Note: the PDK is modified. The flow below ran on IHP SG13G2 with a modified .lib file, in which the cells' delays, pin capacitances and power were randomly rescaled. The results are therefore not those of the original IHP SG13G2. The other PDK files (.lef, .gds, wire RC) are unchanged.

`src/rtl/pwm_pkg.sv`:
```
// Shared PWM constants for the LED PWM generator and the duty meter.
// Keeping them in one place stops the two ends from disagreeing.
package pwm_pkg;

  localparam int LEVEL_W     = 8;
  localparam int PERIOD_LOG2 = 8;

  localparam logic [LEVEL_W-1:0] LEVEL_MAX = '1;

endpackage

```
`src/rtl/pwm_edge_sync.sv`:
```
// Two-flop synchroniser for an asynchronous line plus rising-edge detect.
// Exposes the synchronised level as well, for high-time counting.
module pwm_edge_sync (
  input  logic clk_i,
  input  logic rst_i,
  input  logic d_i,
  output logic q_o,
  output logic rise_o
);

  logic s1_q;
  logic s2_q;
  logic s2d_q;

  always_ff @(posedge clk_i or posedge rst_i) begin
    if (rst_i) begin
      s1_q  <= 1'b0;
      s2_q  <= 1'b0;
      s2d_q <= 1'b0;
    end else begin
      s1_q  <= d_i;
      s2_q  <= s1_q;
      s2d_q <= s2_q;
    end
  end

  assign q_o    = s2_q;
  assign rise_o = s2_q & ~s2d_q;

endmodule

```
`src/rtl/pwm_duty_meter.sv`:
```
// Recovers duty level and period from an external PWM line,
// with period-error and stuck-line flags for 0%/100% duty.
module pwm_duty_meter #(
  parameter int PERIOD_LOG2 = pwm_pkg::PERIOD_LOG2,
  parameter int LEVEL_W     = pwm_pkg::LEVEL_W,
  parameter int CNT_W       = 16,
  parameter int TOL         = 8,
  parameter int TIMEOUT     = 512
) (
  input  logic               clk_25mhz,
  input  logic               reset,
  input  logic               pwm_in,
  output logic [LEVEL_W-1:0] level,
  output logic               level_valid,
  output logic [CNT_W-1:0]   period,
  output logic               period_err,
  output logic               stuck
);

  localparam int NOM   = 1 << PERIOD_LOG2;
  localparam int SHIFT = PERIOD_LOG2 - LEVEL_W;

  localparam logic [CNT_W-1:0] CNT_MAX = '1;
  localparam logic [CNT_W-1:0] P_LO    = CNT_W'(NOM - TOL);
  localparam logic [CNT_W-1:0] P_HI    = CNT_W'(NOM + TOL);
  localparam logic [CNT_W-1:0] TO_CNT  = CNT_W'(TIMEOUT - 1);

  localparam logic [LEVEL_W-1:0] LVL_MAX = '1;

  logic s2;
  logic rise;

  pwm_edge_sync u_sync (
    .clk_i  (clk_25mhz),
    .rst_i  (reset),
    .d_i    (pwm_in),
    .q_o    (s2),
    .rise_o (rise)
  );

  logic [CNT_W-1:0]   pcnt_q;
  logic [CNT_W-1:0]   hcnt_q;
  logic [CNT_W-1:0]   pcnt_d;
  logic [CNT_W-1:0]   hcnt_d;
  logic               armed_q;
  logic               stuck_q;
  logic [LEVEL_W-1:0] level_q;
  logic               valid_q;
  logic [CNT_W-1:0]   period_q;
  logic               perr_q;

  logic [CNT_W-1:0]   hsh;
  logic [LEVEL_W-1:0] meas_lvl;
  logic               meas_err;
  logic               timeout;

  assign pcnt_d = (pcnt_q == CNT_MAX) ? pcnt_q : pcnt_q + CNT_W'(1);
  assign hcnt_d = (hcnt_q == CNT_MAX || !s2) ? hcnt_q
                                              : hcnt_q + CNT_W'(1);

  assign hsh      = hcnt_q >> SHIFT;
  assign meas_lvl = (hsh > CNT_W'(LVL_MAX)) ? LVL_MAX
                                            : hsh[LEVEL_W-1:0];
  assign meas_err = (pcnt_q < P_LO) || (pcnt_q > P_HI);

  // Once stuck the counter is past TO_CNT anyway; the guard keeps
  // the single-strobe promise explicit.
  assign timeout = (pcnt_q == TO_CNT) && !stuck_q;

  always_ff @(posedge clk_25mhz or posedge reset) begin
    if (reset) begin
      pcnt_q   <= '0;
      hcnt_q   <= '0;
      armed_q  <= 1'b0;
      stuck_q  <= 1'b0;
      level_q  <= '0;
      valid_q  <= 1'b0;
      period_q <= '0;
      perr_q   <= 1'b0;
    end else begin
      valid_q <= 1'b0;
      if (rise) begin
        pcnt_q  <= CNT_W'(1);
        hcnt_q  <= CNT_W'(1);
        armed_q <= 1'b1;
        stuck_q <= 1'b0;
        if (armed_q) begin
          period_q <= pcnt_q;
          level_q  <= meas_lvl;
          perr_q   <= meas_err;
          valid_q  <= 1'b1;
        end
      end else begin
        pcnt_q <= pcnt_d;
        hcnt_q <= hcnt_d;
        if (timeout) begin
          stuck_q  <= 1'b1;
          armed_q  <= 1'b0;
          level_q  <= s2 ? LVL_MAX : '0;
          period_q <= '0;
          perr_q   <= 1'b1;
          valid_q  <= 1'b1;
        end
      end
    end
  end

  assign level       = level_q;
  assign level_valid = valid_q;
  assign period      = period_q;
  assign period_err  = perr_q;
  assign stuck       = stuck_q;

endmodule

```
`config.mk`:
```
export PLATFORM = ihp-sg13g2
export DESIGN_NAME = pwm_duty_meter
export DESIGN_NICKNAME = d
export VERILOG_FILES = /design/src/rtl/pwm_pkg.sv /design/src/rtl/pwm_edge_sync.sv /design/src/rtl/pwm_duty_meter.sv
export SDC_FILE = /design/constraint.sdc
export NUM_CORES = 1
export LEC_CHECK = 0
export ABC_AREA = 1
export BUFFER_PORTS_ARGS = -buffer_cell sg13g2_buf_2
export CAP_MARGIN = 5
export CORE_AREA = 18 18 163 166
export CTS_CLUSTER_SIZE = 5
export DETAILED_ROUTE_END_ITERATION = 12
export DIE_AREA = 0 0 181 184
export LIB_FILES = /design/modified/sg13g2_stdcell_typ_1p20V_25C.lib
export PLACE_DENSITY_LB_ADDON = 0.08
export REMOVE_ABC_BUFFERS = 1
export SETUP_SLACK_MARGIN = 0.4
export SLEW_MARGIN = 30
export SYNTH_ARGS = -nofsm -noshare
export SYNTH_HDL_FRONTEND = slang
export SYNTH_SLANG_ARGS = --single-unit
export TNS_END_PERCENT = 10
```
`constraint.sdc`:
```
create_clock -name clk_25mhz -period 1.25 [get_ports clk_25mhz]
set_clock_uncertainty 0.15 [all_clocks]
set_input_delay 0.0625 -clock clk_25mhz [delete_from_list [all_inputs] [get_ports clk_25mhz]]
set_output_delay 0.0625 -clock clk_25mhz [all_outputs]
set_load 0.02 [all_outputs]
```
`ihp-sg13g2_excerpts/config.mk`:
```
# Excerpt of ihp-sg13g2/config.mk
# A value set with ?= is a default, which the design's own settings replace.
export DONT_USE_CELLS += \
sg13g2_lgcp_1 \
sg13g2_sighold \
sg13g2_slgcp_1 \
sg13g2_dfrbp_2
export MIN_ROUTING_LAYER    ?= Metal2
export MAX_ROUTING_LAYER    ?= Metal5
```
`ihp-sg13g2_excerpts/tech.lef`:
```
# Excerpt of ihp-sg13g2/lef/sg13g2_tech.lef
LAYER Metal2
  TYPE ROUTING ;
  DIRECTION VERTICAL ;
  PITCH 0.48 ;
  WIDTH 0.20 ;
END Metal2
LAYER Metal3
  TYPE ROUTING ;
  DIRECTION HORIZONTAL ;
  PITCH 0.42 ;
  WIDTH 0.20 ;
END Metal3
LAYER Metal4
  TYPE ROUTING ;
  DIRECTION VERTICAL ;
  PITCH 0.48 ;
  WIDTH 0.20 ;
END Metal4
LAYER Metal5
  TYPE ROUTING ;
  DIRECTION HORIZONTAL ;
  PITCH 0.42 ;
  WIDTH 0.20 ;
END Metal5
# Excerpt of ihp-sg13g2/lef/sg13g2_stdcell.lef
SITE CoreSite
  CLASS CORE ;
  SIZE 0.48 BY 3.78 ;
END CoreSite
```
`ihp-sg13g2_excerpts/setRC.tcl`:
```
# Excerpt of ihp-sg13g2/setRC.tcl
# kohm/um and pF/um, for estimates until the routed wires are extracted.
set_layer_rc -layer Metal2 -resistance 2.53519E-03 -capacitance 1.69121E-04
set_layer_rc -layer Metal3 -resistance 1.54329E-03 -capacitance 1.82832E-04
set_layer_rc -layer Metal4 -resistance 6.31424E-04 -capacitance 1.66454E-04
set_layer_rc -layer Metal5 -resistance 6.84051E-04 -capacitance 8.57431E-05
set_wire_rc -signal -resistance 2.07259E-03 -capacitance 1.73072E-04
set_wire_rc -clock -resistance 2.48603E-03 -capacitance 1.44812E-04
```
`ihp-sg13g2_excerpts/modified/cells.lib`:
```
/* modified .lib: these are not the original PDK's values */
/* Excerpt of the modified library that the flow read. It holds, for a selection of cell families,
   the type with the most total area after synthesis (run 1). Some cells of the worst setup path
   after synthesis (run 1) are included. Some of that path's arcs have their delay table, with only
   the index points near the path's slews and loads. The other tables are samples, cut to their
   first index points. Everything else is left out. */
/* /design/modified/sg13g2_stdcell_typ_1p20V_25C.lib (modified) */
library (sg13g2_stdcell_typ_1p20V_25C) {
  delay_model : table_lookup;
  capacitive_load_unit (1,pf);
  leakage_power_unit : "1pW";
  time_unit : "1ns";
  voltage_unit : "1V";
  nom_voltage : 1.2;
  power_lut_template (POWER_7x7ds1) {
    variable_1 : input_transition_time;
    variable_2 : total_output_net_capacitance;
  }
  lu_table_template (TIMING_DELAY_7x7ds1) {
    variable_1 : input_net_transition;
    variable_2 : total_output_net_capacitance;
  }
  power_lut_template (passive_POWER_7x1ds1) {
    variable_1 : input_transition_time;
  }
  cell (sg13g2_buf_1) {
    area : 7.2576;
    cell_leakage_power : 57.3648;
    pin (X) {
      direction : "output";
      function : "A";
      max_capacitance : 0.3;
    }
    pin (A) {
      direction : "input";
      capacitance : 0.00208232;
    }
  }
  cell (sg13g2_buf_4) {
    area : 14.5152;
    pin (X) {
      direction : "output";
      function : "A";
      max_capacitance : 1.2;
      timing () {
        related_pin : "A";
        timing_sense : positive_unate;
        timing_type : combinational;
        cell_fall (TIMING_DELAY_7x7ds1) {
          index_1 ("0.0186, 0.0966");
          index_2 ("0.001, 0.0936");
          values ( \
            "0.0455846, 0.0924516", \
            "0.0728869, 0.12049" \
          );
        }
      }
    }
    pin (A) {
      direction : "input";
      capacitance : 0.00340598;
    }
  }
  cell (sg13g2_buf_8) {
    area : 23.5872;
    pin (X) {
      direction : "output";
      function : "A";
      max_capacitance : 2.4;
      timing () {
        related_pin : "A";
        timing_sense : positive_unate;
        timing_type : combinational;
        cell_rise (TIMING_DELAY_7x7ds1) {
          index_1 ("0.0186, 0.0966");
          index_2 ("0.001, 0.1872, 0.312");
          values ( \
            "0.0407854, 0.093959, 0.125982", \
            "0.0683853, 0.122417, 0.154331" \
          );
        }
      }
    }
    pin (A) {
      direction : "input";
      capacitance : 0.00788052;
    }
  }
  cell (sg13g2_dfrbpq_1) {
    area : 48.9888;
    cell_leakage_power : 224.627;
    pin (Q) {
      direction : "output";
      function : "IQ";
      max_capacitance : 0.3;
      timing () {
        related_pin : "CLK";
        timing_sense : non_unate;
        timing_type : rising_edge;
        cell_rise (TIMING_DELAY_7x7ds1) {
          index_1 ("0.0186, 0.0966");
          index_2 ("0.001, 0.0234");
          values ( \
            "0.14537, 0.206047", \
            "0.180311, 0.241523" \
          );
        }
      }
    }
    pin (CLK) {
      direction : "input";
      capacitance : 0.00290816;
      internal_power () {
        rise_power (passive_POWER_7x1ds1) {
          index_1 ("0.0186, 0.0966, 0.174");
          values ( \
            "0.0102735, 0.00991427, 0.00993882" \
          );
        }
      }
    }
    pin (D) {
      direction : "input";
      capacitance : 0.0014906;
    }
    pin (RESET_B) {
      direction : "input";
      capacitance : 0.00534099;
    }
    ff (IQ,IQN) {
      clear : "RESET_B'";
      clocked_on : "CLK";
      next_state : "D";
    }
  }
  cell (sg13g2_inv_1) {
    area : 5.4432;
    cell_leakage_power : 46.6224;
    pin (Y) {
      direction : "output";
      function : "!(A)";
      max_capacitance : 0.3;
      timing () {
        related_pin : "A";
        timing_sense : negative_unate;
        timing_type : combinational;
        cell_rise (TIMING_DELAY_7x7ds1) {
          index_1 ("0.0186, 0.0966, 0.174");
          index_2 ("0.001, 0.0234");
          values ( \
            "0.0158348, 0.0653706", \
            "0.0306717, 0.0980818", \
            "0.0380837, 0.123993" \
          );
        }
      }
      internal_power () {
        related_pin : "A";
        rise_power (POWER_7x7ds1) {
          index_1 ("0.0186, 0.0966, 0.174");
          index_2 ("0.001, 0.0234, 0.039");
          values ( \
            "0.00168539, 0.00216731, 0.00216068", \
            "0.00168489, 0.00189904, 0.00198414", \
            "0.00188855, 0.00183722, 0.00188862" \
          );
        }
      }
    }
    pin (A) {
      direction : "input";
      capacitance : 0.00341227;
    }
  }
  cell (sg13g2_nand2_1) {
    area : 7.2576;
    pin (Y) {
      direction : "output";
      function : "!(A*B)";
      max_capacitance : 0.3;
      timing () {
        related_pin : "A";
        timing_sense : negative_unate;
        timing_type : combinational;
        cell_rise (TIMING_DELAY_7x7ds1) {
          index_1 ("0.0186, 0.0966, 0.174");
          index_2 ("0.001, 0.0234, 0.039");
          values ( \
            "0.0145395, 0.0555906, 0.0832614", \
            "0.0279716, 0.0828883, 0.111546", \
            "0.0346748, 0.104517, 0.136598" \
          );
        }
        cell_fall (TIMING_DELAY_7x7ds1) {
          index_1 ("0.0186, 0.0966, 0.174");
          index_2 ("0.001, 0.0234");
          values ( \
            "0.0192956, 0.0794509", \
            "0.033876, 0.105983", \
            "0.0420945, 0.128767" \
          );
        }
      }
    }
    pin (A) {
      direction : "input";
      capacitance : 0.00259734;
    }
    pin (B) {
      direction : "input";
      capacitance : 0.00268031;
    }
  }
  cell (sg13g2_nand3_1) {
    area : 9.072;
    cell_leakage_power : 49.6953;
    pin (Y) {
      direction : "output";
      function : "!(A*B*C)";
      max_capacitance : 0.3;
      internal_power () {
        related_pin : "C";
        rise_power (POWER_7x7ds1) {
          index_1 ("0.0186, 0.0966");
          index_2 ("0.001, 0.0234, 0.039");
          values ( \
            "0.00258449, 0.00259759, 0.00255405", \
            "0.00235118, 0.00248034, 0.00247397" \
          );
        }
      }
    }
    pin (A) {
      direction : "input";
      capacitance : 0.00259179;
    }
    pin (B) {
      direction : "input";
      capacitance : 0.00270854;
    }
    pin (C) {
      direction : "input";
      capacitance : 0.00268125;
    }
  }
  cell (sg13g2_nand4_1) {
    area : 10.8864;
    pin (Y) {
      direction : "output";
      function : "!(A*B*C*D)";
      max_capacitance : 0.3;
      timing () {
        related_pin : "A";
        timing_sense : negative_unate;
        timing_type : combinational;
        cell_fall (TIMING_DELAY_7x7ds1) {
          index_1 ("0.0186, 0.0966, 0.174");
          index_2 ("0.001, 0.0234");
          values ( \
            "0.036571, 0.151174", \
            "0.0533016, 0.172481", \
            "0.0650899, 0.193757" \
          );
        }
      }
    }
    pin (A) {
      direction : "input";
      capacitance : 0.00258393;
    }
    pin (B) {
      direction : "input";
      capacitance : 0.00270931;
    }
    pin (C) {
      direction : "input";
      capacitance : 0.00272616;
    }
    pin (D) {
      direction : "input";
      capacitance : 0.00269941;
    }
  }
  cell (sg13g2_nor2_2) {
    area : 10.8864;
    cell_leakage_power : 71.3202;
    pin (Y) {
      direction : "output";
      function : "!(A+B)";
      max_capacitance : 0.3;
      timing () {
        related_pin : "A";
        timing_sense : negative_unate;
        timing_type : combinational;
        cell_rise (TIMING_DELAY_7x7ds1) {
          index_1 ("0.0186, 0.0966");
          index_2 ("0.001, 0.0234");
          values ( \
            "0.0449098, 0.121071", \
            "0.07151, 0.156064" \
          );
        }
      }
    }
    pin (A) {
      direction : "input";
      capacitance : 0.00632562;
    }
    pin (B) {
      direction : "input";
      capacitance : 0.00610871;
    }
  }
  cell (sg13g2_o21ai_1) {
    area : 9.072;
    cell_leakage_power : 89.9144;
    pin (Y) {
      direction : "output";
      function : "!((A1+A2)*B1)";
      max_capacitance : 0.3;
      timing () {
        related_pin : "A1";
        timing_sense : negative_unate;
        timing_type : combinational;
        cell_rise (TIMING_DELAY_7x7ds1) {
          index_1 ("0.0186, 0.0966, 0.174");
          index_2 ("0.001, 0.0234");
          values ( \
            "0.0481259, 0.161011", \
            "0.0686508, 0.184343", \
            "0.0819965, 0.204311" \
          );
        }
      }
    }
    pin (A1) {
      direction : "input";
      capacitance : 0.0030344;
    }
    pin (A2) {
      direction : "input";
      capacitance : 0.00300654;
    }
    pin (B1) {
      direction : "input";
      capacitance : 0.00288867;
    }
  }
  cell (sg13g2_or2_1) {
    area : 9.072;
    cell_leakage_power : 52.8517;
    pin (X) {
      direction : "output";
      function : "(A+B)";
      max_capacitance : 0.3;
      timing () {
        related_pin : "A";
        timing_sense : positive_unate;
        timing_type : combinational;
        cell_rise (TIMING_DELAY_7x7ds1) {
          index_1 ("0.0186, 0.0966");
          index_2 ("0.001, 0.0234, 0.039");
          values ( \
            "0.0529847, 0.115001, 0.155828", \
            "0.0879186, 0.150426, 0.191303" \
          );
        }
      }
    }
    pin (A) {
      direction : "input";
      capacitance : 0.00311063;
    }
    pin (B) {
      direction : "input";
      capacitance : 0.00289437;
    }
  }
  cell (sg13g2_xnor2_1) {
    area : 14.5152;
    cell_leakage_power : 83.7498;
    pin (Y) {
      direction : "output";
      function : "!(A^B)";
      max_capacitance : 0.3;
      timing () {
        related_pin : "A";
        timing_sense : non_unate;
        timing_type : combinational;
        cell_rise (TIMING_DELAY_7x7ds1) {
          index_1 ("0.0186, 0.0966");
          index_2 ("0.001, 0.0234");
          values ( \
            "0.0576599, 0.1976", \
            "0.0868541, 0.231698" \
          );
        }
      }
    }
    pin (A) {
      direction : "input";
      capacitance : 0.00601532;
    }
    pin (B) {
      direction : "input";
      capacitance : 0.00544449;
    }
  }
}
```
The following results are with the modified .lib, not the original.
The excerpt's cells in the synthesized netlist (run 1)
Cells by type
  dfrbpq_1: number 63, area 3086.3 µm²
  nand3_1: number 69, area 626.0 µm²
  nand2_1: number 83, area 602.4 µm²
  inv_1: number 99, area 538.9 µm²
  o21ai_1: number 44, area 399.2 µm²
  nand4_1: number 18, area 196.0 µm²
  buf_1: number 9, area 65.3 µm²
  buf_8: number 2, area 47.2 µm²
  buf_4: number 2, area 29.0 µm²
  nor2_2: number 2, area 21.8 µm²
  or2_1: number 2, area 18.1 µm²
  xnor2_1: number 1, area 14.5 µm²
  other types (7): number 11, area 110.7 µm²
  total: number 405, area 5755.3 µm²

Slew, load and delay along the worst setup path after synthesis (run 1)
Ideal clock, no wire load.
Start of the path
  kind: register to register
  clock arrival at the launching flip-flop: 0.0000 ns
Arcs
  dfrbpq_1: timing arc CLK to Q, edge in and out rise to rise, input slew 0.0000 ns, load 0.0146 pF, cell delay 0.1739 ns, arrival at the output 0.1739 ns
  nand4_1: timing arc D to Y, edge in and out rise to fall, input slew 0.0646 ns, load 0.0085 pF, cell delay 0.1013 ns, arrival at the output 0.2752 ns
  inv_1: timing arc A to Y, edge in and out fall to rise, input slew 0.0847 ns, load 0.0026 pF, cell delay 0.0331 ns, arrival at the output 0.3083 ns
  nand4_1: timing arc A to Y, edge in and out rise to fall, input slew 0.0252 ns, load 0.0085 pF, cell delay 0.0764 ns, arrival at the output 0.3847 ns
  inv_1: timing arc A to Y, edge in and out fall to rise, input slew 0.0845 ns, load 0.0026 pF, cell delay 0.0330 ns, arrival at the output 0.4177 ns
  nand4_1: timing arc A to Y, edge in and out rise to fall, input slew 0.0252 ns, load 0.0085 pF, cell delay 0.0764 ns, arrival at the output 0.4941 ns
  inv_1: timing arc A to Y, edge in and out fall to rise, input slew 0.0841 ns, load 0.0026 pF, cell delay 0.0329 ns, arrival at the output 0.5270 ns
  nand4_1: timing arc A to Y, edge in and out rise to fall, input slew 0.0251 ns, load 0.0085 pF, cell delay 0.0764 ns, arrival at the output 0.6034 ns
  inv_1: timing arc A to Y, edge in and out fall to rise, input slew 0.0841 ns, load 0.0026 pF, cell delay 0.0329 ns, arrival at the output 0.6364 ns
  nand4_1: timing arc A to Y, edge in and out rise to fall, input slew 0.0251 ns, load 0.0033 pF, cell delay 0.0496 ns, arrival at the output 0.6859 ns
  buf_4: timing arc A to X, edge in and out fall to fall, input slew 0.0499 ns, load 0.0185 pF, cell delay 0.0654 ns, arrival at the output 0.7514 ns
  nand2_2: timing arc A to Y, edge in and out fall to rise, input slew 0.0220 ns, load 0.0212 pF, cell delay 0.0326 ns, arrival at the output 0.7839 ns
  buf_8: timing arc A to X, edge in and out rise to rise, input slew 0.0395 ns, load 0.0264 pF, cell delay 0.0555 ns, arrival at the output 0.8394 ns
  nand2_1: timing arc A to Y, edge in and out rise to fall, input slew 0.0201 ns, load 0.0026 pF, cell delay 0.0238 ns, arrival at the output 0.8632 ns
  nand2_1: timing arc A to Y, edge in and out fall to rise, input slew 0.0207 ns, load 0.0015 pF, cell delay 0.0158 ns, arrival at the output 0.8790 ns
End of the path
  data arrival time: 0.8790 ns
  required time: 0.9941 ns
  path slack: 0.1151 ns

The following results are with the modified .lib, not the original.
==> reports/results.ini, run 1 <==
[synthesis]
synth_xor_area_frac = 0.00252
synth_comb_area_leader = simple AND/OR/NAND/NOR gates
synth_area_um2 = 5760
ys_warn_count = 1
synth-simple-area-share = 0.271
post-synth-top-count-cell = inv_1
yosysSeqAreaShare = 0.536
ys_types = 19
synth.area.mux_share = 0
synth_top_area_share = 0.536
syn_inst = 405
ys.flop_type = dfrbpq_1
synth_area_leaders = dfrbpq_1 (54%), nand3_1 (11%), nand2_1 (10%)
ys_top_cells_by_count = inv_1 (99), nand2_1 (83), nand3_1 (69)
ys_ff_latch = 63
avgSynthCellArea_um2 = 14.2
yosysTopAreaCell = dfrbpq_1
synth_compound_area_frac = 0.0694

[sta]
hold_violations = 0
finalCritPeriodShare = 0.973
rsz0062_at_grt = true
maxSlewHeadroom = 0.933
setup_viol = 0
slew_viol_final = 0
min_period_ps = 1220
worstMarginPinSlew_ps = 168
clock.fmax_mhz = 822
drv_fanout = 1

[finish]
syn2layout_area_growth_pct = 31.8
regArea_um2 = 3090
antenna_cells = 0
layout-drive-gt1-share = 0.207
layout.nets = 530
utilization = 0.366
final_cell_count_no_fill = 526
multi_input_area_um2 = 2060
n_fill_cell = 1344

[drt]
via_per_inst = 5.49
wl_metal3_mm = 4.48
route.metal4.wl_um = 286
ant_nets = 0
firstDrtPassIters = 4
drt-total-wl_mm = 11.4
drt_drc_violations_left = 0
via_count = 2887
wl_per_cell_um = 21.7
wl_metal2_mm = 6.65
drtIter0Drc = 153

[place]
placedCellCount = 478
place_congestion = 0.451
dp_hpwl_mm = 8.49
portBuffers = 29

[clocking]
cts-root-buf = buf_8
clk_latency_ps = 200
tritoncts = built
max-clock-path-buffers = 2
cts.htree.levels = 4
clkTransAtPathRegs_ps = 20
clock_sinks = 63
cts_buffers = 17

[critical_path]
crit_family = buffers and inverters
worstSetupStartpointType = register
worstSetupEndpointType = register
crit_type = reg2reg
cp_data_arrival_time_ps = 1150
crit_required_ps = 1190
cpMaxStageDelayCell = dfrbpq_2
worstPathCellList = nand2_2 -> buf_1 -> buf_1 -> buf_1 -> buf_1 -> buf_1 -> buf_1 -> buf_1 -> buf_1 -> buf_1 -> buf_1 -> buf_1 -> buf_1 -> nand2_1 -> nand3_1 -> inv_1 -> nand3_1 -> nand2_2
critical_path.max_stage_delay_ps = 190
crit_top_cell = buf_1
cp_num_buf_inv = 13
crit_fanout = 4

[power]
seq_power_share = 0.550
p_leak_nw = 347
powerDensity_nw_per_um2 = 661
vdd_drop_max_mv = 8.07
p_sw_w = 0.00104
p_int_w = 0.00398
clockPowerShare = 0.368
swShare = 0.207
combPwrFrac = 0.083

[grt]
grt_max_degree = 17
antenna_found_initial = 0
grt_pass1_wl_mm = 17.8
grt_pass1_vias = 2835
grt_usage = 0.0476
grt_overflow = 0

[status]
status = finished, violations left
violations = max-fanout violations

[floorplan]
die_w_um = 181
die_area_um2 = 33300
tap_cells = 0
fp.coreArea_um2 = 20800
ios = 30
rows = 38
initial_core_util = 0.277
die_y_um = 184

[worst_hold_path]
hold_class = reg2reg

[run]
maxCapViolCount = 0

[cell families after synthesis]
| family | after synthesis |
|---|---|
| xor+xnor | 1 |
| simple gates | 183 |
| buf+inv | 114 |
| flops | 63 |
| compound gates | 44 |
[power groups by stage]
stage,Sequential (W),Clock [W],Combinational (W)
floorplan,0.00281,0,0.000174
global placement,0.00277,0,0.000376
detailed placement,0.00277,0,0.000368
CTS,0.00276,0.00190,0.000384
global route,0.00277,0.00197,0.000474
finish,0.00276,0.00184,0.000414
[through the flow]
step / worst slack, ps / cell area [um2] / setup TNS [ps] / total power, W / hold slack, ps
after floorplan: -225 / 5600 / -7010 / 0.00299 / -57.5
after detailed placement: -21.3 / 6360 / -123 / 0.00314 / -13.8
after global placement: -31.3 / 6360 / -277 / 0.00315 / -14.3
final: 33.7 / 7590 / 0 / 0.00502 / 28.2
after global routing: -43.5 / 7590 / -78.6 / 0.00521 / 32.9
after CTS: 81.1 / 7220 / 0 / 0.00504 / 29.3
[area by class of cell]
| type | instances | area share |
|---|---|---|
| Inverter | 100 | 0.0739 |
| Clock buffer | 17 | 0.0988 |
| Timing Repair Buffer | 117 | 0.148 |
| Clock inverter | 1 | 0.000717 |
| Multi-Input combinational cell | 228 | 0.271 |
| Sequential cell | 63 | 0.407 |
[path summary, 6_finish.rpt]
check,start,to,slack (ps),depth (start not counted)
max in group asynchronous,reset,pcnt_q[4],480,5
min in group asynchronous,reset,period[15],210,3
setup / recovery,hcnt_q[1],hcnt_q[2],30,18
setup reg to reg,hcnt_q[1],hcnt_q[2],30,18
hold reg to reg,u_sync.s1_q,u_sync.q_o,30,0
hold / removal,u_sync.s1_q,u_sync.q_o,30,0
[per-layer routing]
metal | GRT usage | part of all wire
Metal2 | 0.129 | 0.58
Metal3 | 0.0690 | 0.39
Metal4 | 0 | 0.025
Metal5 | 0 | 0
[cell usage in the layout (no fill, tap or decap), types with 2 or more instances in the layout]
master         synthesis  final
buf_2                  1     40
nor2_2                 2      2
dfrbpq_2               0      3
nand2_1               83     60
dlygate4sd3_1          0      2
dfrbpq_1              63     60
buf_8                  2     11
nand2_2                4     27
inv_1                 99     94
nand4_1               18     18
o21ai_1               44     44
or2_1                  2      2
nand3_1               69     69
nor3_1                 2      2
buf_1                  9     62
inv_2                  1      6
buf_16                 0     16
buf_4                  2      3
[sequential cells by signal (all words and copies together), names as in the netlist]
| name | cells |
|---|---|
| hcnt_q | 16 |
| pcnt_q | 16 |
| period | 16 |
| level | 8 |
| armed_q | 1 |
| level_valid | 1 |
| period_err | 1 |
| stuck | 1 |
| u_sync.q_o | 1 |
| u_sync.s1_q | 1 |
| u_sync.s2d_q | 1 |
[timing repair]
item,CTS,global route
pin swaps,1,24
setup buffers,5,23
hold endpoints to repair,2,0
hold buffers,2,0
gates resized for setup,8,46
setup endpoints to repair,60,82
Note: power is estimated with default switching activity, not from simulation.
==> inputs of run 2 (changes only) <==
Settings changed: CELL_PAD_IN_SITES_DETAIL_PLACEMENT set to 0, CELL_PAD_IN_SITES_GLOBAL_PLACEMENT set to 1.
The following results are with the modified .lib, not the original.
==> reports/results.ini, run 2 (synthesis results as in run 1) <==
[finish]
utilization = 0.364
final_area_um2 = 7550
antenna_cells = 0
syn2layout_area_growth_pct = 31.2
layout-drive-gt1-share = 0.210
final_cell_mix = inv_1 (95), nand3_1 (69), buf_1 (61), nand2_1 (60), dfrbpq_1 (59)
final_common_cell = inv_1
n_fill_cell = 1395
regArea_um2 = 3090
layout.nets = 529
multi_input_area_um2 = 2060

[power]
p_leak_nw = 343
vdd_drop_max_mv = 31.2
swShare = 0.209
powerDensity_nw_per_um2 = 665
combPwrFrac = 0.080
p_sw_w = 0.00105
clockPowerShare = 0.371
p_int_w = 0.00397
seq_power_share = 0.549
p_total_w = 0.00502

[drt]
firstDrtPassIters = 4
drt_drc_violations_left = 0
via_count = 2874
ant_nets = 0
drtIter0Drc = 63
via_per_inst = 5.47
wl_per_cell_um = 23.2
drt-total-wl_mm = 12.2

[clocking]
max-clock-path-buffers = 2
clock_sinks = 63
clkTransAtPathRegs_ps = 20
cts.htree.levels = 4
clk_latency_ps = 190
cts-root-buf = buf_8
tritoncts = built
cts_buffers = 17

[grt]
grt_pass1_vias = 2988
use_metal4 = 0
grt_usage = 0.0507
grt_max_degree = 17
antenna_found_initial = 0
grt_busiest_layer = Metal2
grt_util_metal2 = 0.133
grt_overflow = 0
use_metal3 = 0.0768
grt_pass1_wl_mm = 19.1

[critical_path]
cpMaxStageDelayCell = dfrbpq_2
crit_required_ps = 1190
worstPathCellList = nand2_2 -> inv_2 -> nand2_2 -> inv_2 -> nand2_2 -> nor2_2 -> inv_1 -> buf_1 -> buf_1 -> buf_1 -> buf_1 -> buf_1 -> buf_1 -> buf_1 -> buf_1 -> buf_1 -> nand2_1 -> nand3_1 -> nand2_1
crit_top_cell = buf_1
crit_family = buffers and inverters
cp_data_arrival_time_ps = 1130
worstSetupEndpointType = register
cp_num_buf_inv = 12
worstSetupStartpointType = register
crit_type = reg2reg
crit_fanout = 3
critical_path.max_stage_delay_ps = 170

[floorplan]
initial_core_util = 0.277
die_area_um2 = 33300
fp.coreArea_um2 = 20800
rows = 38
ios = 30
tap_cells = 0
die_y_um = 184
die_w_um = 181

[place]
post_dp_cell_area_um2 = 6420
place_ws_ps = 37.5
place_congestion = 0.450
dp_hpwl_mm = 9.14
portBuffers = 29

[status]
status = finished, violations left
violations = max-fanout violations

[sta]
worstMarginPinSlew_ps = 177
hold_ws_ps = 29.2
slew_viol_final = 0
fin_ws_ps = 58.1
hold_violations = 0
drv_fanout = 1
maxSlewHeadroom = 0.929
rsz0062_at_grt = true
min_period_ps = 1190
clock.fmax_mhz = 839
finalCritPeriodShare = 0.954
setup_viol = 0

[worst_hold_path]
hold_class = in2async

[run]
maxCapViolCount = 0

[run 2: changes by cell type in the layout (fill, tap and decap cells not counted), sizes merged]
cell         before  now
dlygate4sd3       2    1
[run 2: worst paths after layout]
check                       startpoint         end  slack, ps  depth (start not counted)
max in group asynchronous        reset    level[3]        650                          4
min in group clk_25mhz     u_sync.s1_q  u_sync.q_o         30                          0
max                          pcnt_q[1]   pcnt_q[5]         60                         19
min reg2reg                u_sync.s1_q  u_sync.q_o         30                          0
min                              reset  period[12]         30                          2
max reg2reg                  pcnt_q[1]   pcnt_q[5]         60                         19
[run 2: routing by layer]
metal / vias to the layer above / wire (um)
Metal5: - / 0
Metal4: 0 / 161
Metal3: 23 / 5060
Metal2: 1268 / 6950
Metal1: 1583 / -
[run 2: metrics by stage]
stage | cells | setup TNS (ps)
2_1_floorplan | 391 | -7010
3_3_place_gp | 485 | 0
3_5_place_dp | 485 | 0
4_1_cts | 519 | 0
5_1_grt | 525 | -90.2
6_report | 525 | 0
[run 2: area by class of cell]
| type | count | area share |
|---|---|---|
| clock buffers | 17 | 0.0993 |
| clock inverters | 1 | 0.000721 |
| inverters | 100 | 0.0740 |
| multi-input cells | 228 | 0.272 |
| flip-flops and latches | 63 | 0.410 |
| repair buffers | 116 | 0.144 |
[run 2: power by group through the flow]
stage                     sequential [W]  clock (W)  combinational [W]
after floorplan                  0.00281          0           0.000174
after global placement           0.00276          0           0.000383
after detailed placement         0.00276          0           0.000378
after CTS                        0.00275    0.00192           0.000391
after global routing             0.00277    0.00200           0.000457
final                            0.00276    0.00186           0.000400
[run 2: repair_timing]
item                                   CTS  global route
cloned                                   0             0
setup buffers                           15             6
endpoints found under the hold margin    1             0
setup endpoints to repair               60            60
gates resized for setup                 14            38
hold buffers                             1             0
pin swaps                                4            14
==> inputs of run 3 (changes only) <==
Settings changed: ABC_AREA 1 to unset, CORE_AREA 18 18 163 166 to 18 18 161 164, DIE_AREA 0 0 181 184 to 0 0 179 182.
Clock period 1.25 ns to 1.2 ns, I/O delays scaled along.
The following results are with the modified .lib, not the original.
==> reports/results.ini, run 3 <==
[finish]
antenna_cells = 0
final_cell_count_no_fill = 456
final_common_cell = buf_1
layout.nets = 460
syn2layout_area_growth_pct = 33.9
final_cell_mix = buf_1 (68), dfrbpq_1 (57), buf_2 (48), o21ai_1 (46)
layout-drive-gt1-share = 0.241

[grt]
grt_pass1_vias = 3035
grt_usage = 0.0528
grt_max_degree = 17
grt_overflow = 0
grt_pass1_wl_mm = 19.4
antenna_found_initial = 0

[critical_path]
cp_data_arrival_time_ps = 1100
crit_required_ps = 1130
worstSetupEndpointType = register
worstSetupStartpointType = register
worstPathCellList = nand4_1 -> or3_2 -> buf_2 -> nor4_2 -> nor2_2 -> buf_4 -> o21ai_1
crit_type = reg2reg
cpMaxStageDelayCell = or3_2
crit_fanout = 8
critical_path.max_stage_delay_ps = 200

[clocking]
max-clock-path-buffers = 2
clock_sinks = 63
clkTransAtPathRegs_ps = 20
cts-root-buf = buf_8
cts.htree.levels = 4
cts_buffers = 17
clk_latency_ps = 200
tritoncts = built

[drt]
ant_nets = 0
via_count = 2714
drt_drc_violations_left = 0
route.metal4.wl_um = 22
wl_metal2_mm = 6.95
drtIter0Drc = 91
drt-total-wl_mm = 12.2
wl_per_cell_um = 26.7
firstDrtPassIters = 4
wl_metal3_mm = 5.19
via_per_inst = 5.95

[sta]
min_period_ps = 1180
rsz0062_at_grt = true
hold_ws_ps = 28.7
clock.fmax_mhz = 850
drv_fanout = 1
setup_viol = 0
slew_viol_final = 0
tns_ps = 0
hold_violations = 0
maxSlewHeadroom = 0.922
finalCritPeriodShare = 0.981
worstMarginPinSlew_ps = 196

[synthesis]
ys_warn_count = 1
syn_inst = 328
yosysTopAreaCell = dfrbpq_1
avgSynthCellArea_um2 = 17.0
post-synth-top-count-cell = dfrbpq_1
yosysSeqAreaShare = 0.553
ys_types = 31
synth_top_area_share = 0.553
ys.flop_type = dfrbpq_1
synth_area_um2 = 5580
synth_area_leaders = dfrbpq_1 (55%), o21ai_1 (7.5%), nand3_1 (5.2%)
ys_ff_latch = 63
ys_top_cells_by_count = dfrbpq_1 (63), o21ai_1 (46), inv_1 (32), nand3_1 (32), nor2_1 (23)

[status]
status = finished, violations left
violations = max-fanout violations

[place]
placedCellCount = 421
dp_hpwl_mm = 9.05
portBuffers = 29
place_congestion = 0.446

[power]
seq_power_share = 0.549
clockPowerShare = 0.364
p_int_w = 0.00418
p_leak_nw = 338
combPwrFrac = 0.087
p_sw_w = 0.00111
swShare = 0.210
powerDensity_nw_per_um2 = 709
vdd_drop_max_mv = 18.2

[floorplan]
tap_cells = 0
die_area_um2 = 32600
initial_core_util = 0.272
die_y_um = 182
ios = 30
die_w_um = 179
fp.coreArea_um2 = 20500
rows = 38

[run]
maxCapViolCount = 0

[worst_hold_path]
hold_class = reg2reg

run 3: cell types whose count changed in the layout (fill, tap and decap cells not counted), moves of 6 or more:
cell / delta
nand2_2: -25
nand3_1: -37
a22oi_1: +8
a21oi_1: +10
nor2_1: +19
buf_1: +7
xnor2_1: +7
nand2_1: -44
inv_1: -63
a21oi_2: +9
buf_2: +6
run 3: path summary, 6_finish.rpt:
kind,startpoint,end,slack (ps),cells after the start
worst min register to register,u_sync.s1_q,u_sync.q_o,30,0
min in group asynchronous,reset,u_sync.q_o,100,3
worst min-delay path,u_sync.s1_q,u_sync.q_o,30,0
worst max register to register,pcnt_q[8],level[1],20,7
worst max-delay path,pcnt_q[8],level[1],20,7
max in group asynchronous,reset,period[14],600,4
run 3: through the flow:
stage	worst slack [ps]	utilization	total power (W)	area [um2]
2_1_floorplan	-487	-	0.00320	5430
3_3_place_gp	-65.7	0.310	0.00339	6340
3_5_place_dp	-65.4	0.310	0.00339	6340
4_1_cts	25.3	0.355	0.00534	7280
5_1_grt	-44.1	0.365	0.00552	7470
6_report	22.9	0.365	0.00530	7470
run 3: cells by family after synthesis:
kind of cell / Yosys count / share of synthesized area
simple gates: 123 / 0.214
xor+xnor: 9 / 0.0234
compound gates: 80 / 0.139
flops: 63 / 0.553
buf+inv: 49 / 0.0576
mux: 4 / 0.0130
run 3: routing by layer:
metal / share of wire / track usage
Metal3: 0.43 / 0.0861
Metal4: 0.0018 / 0
Metal5: 0 / 0
Metal2: 0.57 / 0.129
run 3: cell type report:
class	count	area (um2)
multi-input combinational	216	2270
inverter	32	176
clock buffer	17	749
fill	1338	13000
timing repair buffer	127	1180
sequential	63	3100
clock inverter	1	5.44
run 3: repair_timing:
| action | in CTS | in global routing |
|---|---|---|
| hold buffers | 1 | 0 |
| gates resized for setup | 10 | 43 |
| pin swaps | 6 | 56 |
| hold endpoints to repair | 1 | 0 |
| setup buffers | 13 | 3 |
| setup endpoints to repair | 60 | 60 |
run 3: power groups by stage:
stage,Sequential [W],Clock [W],Combinational (W)
finish,0.00291,0.00193,0.000460
global route,0.00293,0.00206,0.000532
CTS,0.00291,0.00197,0.000469
detailed placement,0.00292,0,0.000465
global placement,0.00292,0,0.000463
floorplan,0.00300,0,0.000197
run 3: critical path, delay by kind of cell (launching register included):
family / cells / cell delay (ps)
and+or+nand+nor: 4 / 530
buffers and inverters: 2 / 150
AOI/OAI and AO/OA: 1 / 60
DFF: 1 / 170
